### src/rtl/timer_dev_pkg.sv
// ---------------------------------------------------------------------------
// timer_dev_pkg
// Shared constants for the timer device: register offsets (word index taken
// from addr[3:2]), CTRL bit positions, mode codes, FSM state encoding and the
// device base addresses used by the system-level bus decoder.
// ---------------------------------------------------------------------------
package timer_dev_pkg;

   // Register offsets as word index (byte offsets 0x0 / 0x4 / 0x8 / 0xC)
   localparam logic [1:0] OFF_CTRL     = 2'b00;
   localparam logic [1:0] OFF_PRESET   = 2'b01;
   localparam logic [1:0] OFF_COUNT    = 2'b10;
   localparam logic [1:0] OFF_RESERVED = 2'b11;

   // CTRL bit positions
   localparam int CTRL_EN_BIT  = 0;
   localparam int CTRL_MODE_LO = 1;
   localparam int CTRL_MODE_HI = 2;
   localparam int CTRL_IM_BIT  = 3;
   localparam int CTRL_WIDTH   = 4;

   // Mode codes; 10 and 11 behave as one-shot
   localparam logic [1:0] MODE_ONESHOT = 2'b00;
   localparam logic [1:0] MODE_RELOAD  = 2'b01;

   // Device base addresses, decoded outside timer_dev
   localparam logic [31:0] TIMER0_BASE = 32'h0000_7f00;
   localparam logic [31:0] TIMER1_BASE = 32'h0000_7f10;

   typedef enum logic [1:0] {
      ST_IDLE = 2'd0,
      ST_LOAD = 2'd1,
      ST_CNT  = 2'd2,
      ST_INT  = 2'd3
   } timerState_e;

   // Saturating decrement: the count never wraps below zero
   function automatic logic [31:0] decCount(input logic [31:0] value);
      return (value > 32'd1) ? (value - 32'd1) : 32'd0;
   endfunction

endpackage

### src/rtl/timer_dev.sv
// ---------------------------------------------------------------------------
// timer_dev
// Memory-mapped down-counting timer with a level interrupt. One instance per
// timer (Timer0 at 0x7f00, Timer1 at 0x7f10); only the offset bits addr[3:2]
// are decoded here.
//
// Ports
//   clk    in   1   clock, all state updates on the rising edge
//   reset  in   1   synchronous active-high reset
//   addr   in  30   word address [31:2]; [3:2] select CTRL/PRESET/COUNT
//   we     in   1   write enable from the bus bridge
//   din    in  32   write data
//   dout   out 32   read data, combinational from addr
//   irq    out  1   interrupt request = IM & irq flag
//
// Build option
//   TIMER_AUTORELOAD_EN  when defined, Mode 01 reloads automatically after
//                        each expiry and pulses irq for one cycle. When not
//                        defined the Mode bits are stored and readable but
//                        every mode behaves as one-shot.
// ---------------------------------------------------------------------------
module timer_dev
   import timer_dev_pkg::*;
(
   input  logic        clk,
   input  logic        reset,
   input  logic [31:2] addr,
   input  logic        we,
   input  logic [31:0] din,
   output logic [31:0] dout,
   output logic        irq
);

   logic [CTRL_WIDTH-1:0] r_ctrl;
   logic [31:0]           r_preset;
   logic [31:0]           r_count;
   logic                  r_irqFlag;
   timerState_e           r_state;

   logic [1:0] w_off;
   logic       w_ctrlWrite;
   logic       w_presetWrite;
   logic       w_enable;
   logic       w_reload;
   logic       w_unusedAddr;

   // Bus decode; upper address bits belong to the system decoder
   assign w_off         = addr[3:2];
   assign w_unusedAddr  = ^addr[31:4];
   assign w_ctrlWrite   = we && (w_off == OFF_CTRL);
   assign w_presetWrite = we && (w_off == OFF_PRESET);
   assign w_enable      = r_ctrl[CTRL_EN_BIT];

   // Auto-reload only exists when the build option is enabled
`ifdef TIMER_AUTORELOAD_EN
   assign w_reload = (r_ctrl[CTRL_MODE_HI:CTRL_MODE_LO] == MODE_RELOAD);
`else
   assign w_reload = 1'b0;
`endif

   // Register file and control FSM. The CTRL bus write is placed after the
   // FSM so that, on the same edge, it overrides the FSM clearing Enable and
   // always clears the irq flag. A PRESET write only changes r_preset, so a
   // running count is unaffected until the next LOAD.
   always_ff @(posedge clk) begin
      if (reset) begin
         r_ctrl    <= '0;
         r_preset  <= 32'd0;
         r_count   <= 32'd0;
         r_irqFlag <= 1'b0;
         r_state   <= ST_IDLE;
      end else begin
         if (w_presetWrite) begin
            r_preset <= din;
         end

         case (r_state)
            ST_IDLE: begin
               if (w_enable) begin
                  r_state <= ST_LOAD;
               end
            end
            ST_LOAD: begin
               r_count <= r_preset;
               r_state <= ST_CNT;
            end
            ST_CNT: begin
               if (!w_enable) begin
                  r_state <= ST_IDLE;
               end else if (r_count > 32'd1) begin
                  r_count <= decCount(r_count);
               end else begin
                  r_count   <= 32'd0;
                  r_irqFlag <= 1'b1;
                  r_state   <= ST_INT;
               end
            end
            ST_INT: begin
               if (w_reload) begin
                  r_irqFlag <= 1'b0;
               end else begin
                  r_ctrl[CTRL_EN_BIT] <= 1'b0;
               end
               r_state <= ST_IDLE;
            end
            default: begin
               r_state <= ST_IDLE;
            end
         endcase

         if (w_ctrlWrite) begin
            r_ctrl    <= din[CTRL_WIDTH-1:0];
            r_irqFlag <= 1'b0;
         end
      end
   end

   // Read mux; the reserved offset and CTRL upper bits read as zero
   always_comb begin
      dout = 32'd0;
      case (w_off)
         OFF_CTRL:     dout = {{(32-CTRL_WIDTH){1'b0}}, r_ctrl};
         OFF_PRESET:   dout = r_preset;
         OFF_COUNT:    dout = r_count;
         OFF_RESERVED: dout = 32'd0;
         default:      dout = 32'd0;
      endcase
   end

   // Interrupt is the masked flag
   assign irq = r_ctrl[CTRL_IM_BIT] & r_irqFlag;

endmodule

### config.mk
export PLATFORM = asap7
export DESIGN_NAME = timer_dev
export DESIGN_NICKNAME = d
export VERILOG_FILES = /design/src/rtl/timer_dev_pkg.sv /design/src/rtl/timer_dev.sv
export SDC_FILE = /design/constraint.sdc
export NUM_CORES = 1
export LEC_CHECK = 0
export BUFFER_PORTS_ARGS = -buffer_cell BUFx2_ASAP7_75t_R
export CORE_UTILIZATION = 45
export CORNER = WC
export CTS_CLUSTER_SIZE = 20
export DETAILED_ROUTE_END_ITERATION = 16
export PLACE_DENSITY_LB_ADDON = 0.2
export SYNTH_ARGS = -nofsm -noshare
export SYNTH_HDL_FRONTEND = slang
export SYNTH_SLANG_ARGS = --single-unit
### constraint.sdc
# times in ps, capacitances in fF
create_clock -name clk -period 1370 [get_ports clk]
set_input_delay 205.5 -clock clk [delete_from_list [all_inputs] [get_ports clk]]
set_output_delay 205.5 -clock clk [all_outputs]
set_load 5 [all_outputs]
==> reports/results.tsv, run 1 <==
metric	value	unit
synth_top_area_share	32.0	%
hold_viol_final	0	
synth_area_leaders	DFFHQNx1, BUFx2, OA211x2	
grt_pass1_vias	4389	
routed-wl-m3	627	um
p_clk_share	27.8	%
switching_share	28.5	%
fin_crit	721	ps
cts_htree_levels	3	
cts.sink_count	71	
clockRootBuffer	BUFx4	
worst_ep_required_time	1165	ps
whs	102	ps
drtAntennaViolNets	0	
r2r_cells	5	
clk_path_buf_depth	2	
ctsResizeCount	0	
syn_area_per_cell	0.134	sq um
fp.coreArea	142	sq um
drt_first_iter_violations	111	
drt_first_pass_iters	3	
antenna_cells	0	
cts_tree	built	
p_total	0.112	mW
slew_headroom	7.75	%
cts_buffers	9	
synth_cells	484	
dpl_cell_area	65.8	sq um
die_h	14.0	um
final_common_cell	BUFx2	
reg2reg_slack	800	ps
worstPathArrival	515	ps
synth_seq_cells	71	
rsz0062_at_grt	false	
worstSetupEndpointType	output port	
syn-num-nets	549	
die_area	196	sq um
fin_crit_sh	52.6	%
cts_setup_buffers	0	
power.ir.vdd_worst	0.479	mV
ys_warn_count	1	
cp-start-kind	input pin	
crit_type	input pin to output port	
num-fill-cells	726	
finalInstanceArea	67.4	sq um
io_buffer_count	69	
hold_class	flip-flop to flip-flop	
detail_route.wl_per_cell	2.31	um
drv_slew	0	
hpwl	886	um
internal_power	0.0794	mW
m4_length	118	um
hold_buffers	0	
worst_slew_pin_slew	295	ps
drt-total-wl	1330	um
tns	0	ps
grt_start_max_net_pins	49	
vias	4673	
path_clk_slew	32	ps
globalplace.congestion	0.580	
drcViolationCount	0	
synth_area_leader_cell	DFFHQNx1	
rr_startpoint	r_state[0]	
initial_core_util	45.6	%
cp_max_fo	28	
yosysSeqAreaShare	32.0	%
p_leak	879	nW
seqPwrFrac	47.6	%
crit_path_start	addr[3]	
reg2reg_to	r_count[18]	
wl_m2	555	um
critPathCapture	dout[16]	
num_io_pins	98	
grt_pass1_wl	2160	um
power_frac_comb	24.6	%
drive_gt1_share	37.0	%
postLayoutSetupSlackWorst	649	ps
area_growth	4.19	%
fmax	1390	MHz
mostFrequentLayoutCells	BUFx2, DFFHQNx1, NAND2x1, AO21x1, OA211x2	
clock_skew	6.92	ps
outcome	completed	
dp_slack	650	ps
syn_area	64.7	sq um
power.net_switching	0.0320	mW
die_x	14.0	um
hold_path_startpoint	r_ctrl[0]	
maxCapViolCount	0	
setup_viol	0	
yosysUniqueCellTypes	31	
viasPerCell	8.10	
grtUsageTotal	8.62	%
power.density	1670	mW/mm^2
nNetsFinal	549	
gr-total-overflow	0	
clk_latency	94	ps
rows	44	
## registers in the layout (all words and copies together) (netlist names)
register	flops
r_preset	32
r_irqFlag	1
r_count	32
r_ctrl	4
r_state	2
## through the flow
stage / cells / utilization (%)
finish: 577 / 47.5
global route: 577 / 47.5
CTS: 577 / 47.5
detailed placement: 561 / 46.4
global placement: 561 / 46.4
floorplan: 484 / -
## final cells by class
class                   count  area (sq um)  area share, %
repair buffers             76          5.55           8.24
flip-flops and latches     71          20.7           30.7
multi-input cells         308          36.2           53.7
clock buffers              16          1.56           2.32
well taps                  88          2.57           3.81
inverters                  18         0.802           1.19
## worst min-delay path by stage
stage	endpoint	slack [ps]	cells past startpoint
6_report	r_state[0]	102	2
5_1_grt	r_state[0]	104	1
4_1_cts	r_state[0]	100	2
3_5_place_dp	r_state[0]	102	1
3_3_place_gp	r_state[0]	101	1
2_1_floorplan	r_state[0]	96	1
## per-layer routing
layer	vias to the layer above	part of all wire [%]	global-route usage [%]
M7	-	0	0
M6	0	0	0
M3	257	47	16.5
M1	1752	-	-
M4	45	8.8	3.45
M2	2619	42	20.1
M5	0	2.4	2.05
## cells in the mapped netlist, drive strengths merged
library cell / count
AOI221: 12
NAND2: 46
BUF: 87
OA221: 4
AO21: 43
XNOR2: 5
DFFHQN: 71
XOR2: 9
OA211: 41
AOI21: 20
AND4: 17
OA21: 10
AND2: 10
AO221: 8
NOR2: 3
OR2: 1
OAI22: 32
AND5: 12
AND3: 15
OR3: 2
NAND3: 1
AO211: 1
AOI211: 5
INV: 18
OAI21: 11
## power by group through the flow
stage               combinational [mW]  clock (mW)  sequential, mW
finish                          0.0277      0.0312          0.0534
global route                    0.0290      0.0335          0.0536
CTS                             0.0277      0.0317          0.0534
global placement                0.0274           0          0.0553
detailed placement              0.0275           0          0.0553
floorplan                       0.0260           0          0.0546
## worst max-delay path, cell delays in order
cell     delay, ps
BUFx2           44
INVx1           30
NAND2x1         24
BUFx3          100
OAI22x1         44
BUFx2           54
## cell families (layout without fill, tap and decap cells)
kind of cell	count (synthesis)	after routing	share of synthesized area, %
XOR/XNOR	14	14	3.47
buffers and inverters	105	110	12.0
AND/OR/NAND/NOR	107	107	16.2
AO/OA/AOI/OAI	187	187	36.3
flip-flops	71	71	32.0
Power figures use the tool's default switching activity.
==> inputs of run 2 (changes only) <==
==> constraint.sdc (replaced) <==
# times in ps, capacitances in fF
create_clock -name clk -period 630 [get_ports clk]
set_input_delay 94.5 -clock clk [delete_from_list [all_inputs] [get_ports clk]]
set_output_delay 94.5 -clock clk [all_outputs]
set_load 5 [all_outputs]
==> reports/results.tsv, run 2 (synthesis gave the netlist of run 1 again) <==
metric	value	unit
rows	44	
rr_startpoint	r_count[5]	
grt_start_max_net_pins	49	
worstPathArrival	616	ps
final_cells	586	
drcViolationCount	0	
rsz0062_at_grt	false	
clockRootBuffer	BUFx4	
path_clk_slew	36	ps
final_common_cell	BUFx2	
die_area	196	sq um
fin_crit_sh	83.8	%
cts_htree_levels	3	
fp.coreArea	142	sq um
drtAntennaViolNets	0	
p_leak	904	nW
num_io_pins	98	
drt-total-wl	1330	um
cp_max_fo	10	
hold_viol_final	0	
setup_viol	0	
fmax	1890	MHz
die_x	14.0	um
crit_path_start	r_count[5]	
crit_family	compound AO/OA/AOI/OAI gates	
power.ir.vdd_worst	1.01	mV
seqCellArea	20.7	sq um
clk_latency	94	ps
cts_setup_buffers	0	
hold_buffers	0	
io_buffer_count	69	
tns	0	ps
power.density	3650	mW/mm^2
grt_pass1_vias	4235	
initial_core_util	45.6	%
viasPerCell	7.85	
largestRegisters	r_count (32), r_preset (32), r_ctrl (4)	
die_h	14.0	um
detail_route.wl_per_cell	2.26	um
crit_buf_inv	1	
dp_cells	570	
cp-start-kind	flip-flop	
num-fill-cells	729	
area_growth	5.73	%
slew_headroom	11.6	%
drv_slew	0	
cts.sink_count	71	
worst_ep_required_time	718	ps
multi_input_area	36.2	sq um
hold_class	input pin to flip-flop	
drive_gt1_share	38.2	%
clk_path_buf_depth	2	
hpwl	901	um
cts_tree	built	
drt_first_iter_violations	121	
critPathSlowestCell	DFFHQNx1	
antenna_cells	0	
vias	4603	
grt_pass1_wl	2080	um
crit_path_max_incr_delay	117	ps
outcome	completed	
crit_type	flip-flop to flip-flop	
hold_path_startpoint	din[4]	
worst_slew_pin_slew	283	ps
gr-total-overflow	0	
drt_first_pass_iters	3	
fin_crit	528	ps
grtUsageTotal	8.32	%
cts_buffers	9	
nNetsFinal	558	
ctsResizeCount	0	
clock_skew	7.00	ps
globalplace.congestion	0.573	
worstSetupEndpointType	flip-flop	
cp_cell_sequence	AND4x2, AND5x2, AOI211x1, BUFx6f, AO21x1, OA211x2	
p_total	0.250	mW
maxCapViolCount	0	
mostFrequentLayoutCells	BUFx2, DFFHQNx1, NAND2x1, AO21x1, OA211x2	
run 2: cell types whose count changed in the layout (fill, tap and decap cells not counted):
cell    delta
INVx3      +1
BUFx6f     +1
BUFx5      +1
BUFx2      +1
BUFx4f     +5
run 2: metrics by stage:
stage                     instance area, sq um  hold slack (ps)  setup WS, ps  util [%]
after floorplan                           64.7             96.3           140         -
after CTS                                 68.4             43.2           103      48.2
final                                     68.4             45.7           102      48.2
after global placement                    66.6              101           115      47.0
after global routing                      68.4             38.1          91.3      48.2
after detailed placement                  66.6              102           111      47.0
run 2: path summary, 6_finish.rpt:
path | to | slack (ps) | depth (start not counted)
worst max-delay path | r_count[16] | 102 | 6
worst min-delay path | r_preset[4] | 46 | 2
worst max register to register | r_count[16] | 102 | 6
worst min register to register | r_state[0] | 99 | 2
run 2: where the power goes:
| group | internal [mW] | switching [mW] | total (mW) |
|---|---|---|---|
| clock network | 0.0369 | 0.0371 | 0.0740 |
| logic | 0.0303 | 0.0294 | 0.0603 |
| registers | 0.110 | 0.00502 | 0.115 |
| total | 0.177 | 0.0714 | 0.250 |
run 2: area by class of cell:
| type | instances | share of cell area (%) |
|---|---|---|
| inverter | 18 | 1.17 |
| timing repair buffer | 85 | 9.25 |
| sequential | 71 | 30.3 |
| clock inverter | 1 | 0.107 |
| clock buffer | 15 | 2.49 |
| multi-input combinational | 308 | 52.9 |
| tap | 88 | 3.75 |
run 2: metal layers:
layer / up-vias / GRT usage (%) / routed length (um)
M1: 1770 / - / -
M2: 2522 / 19.6 / 568
M3: 262 / 15.3 / 612
M4: 49 / 3.57 / 113
M5: 0 / 2.18 / 32
M6: 0 / 0 / 0
M7: - / 0 / 0
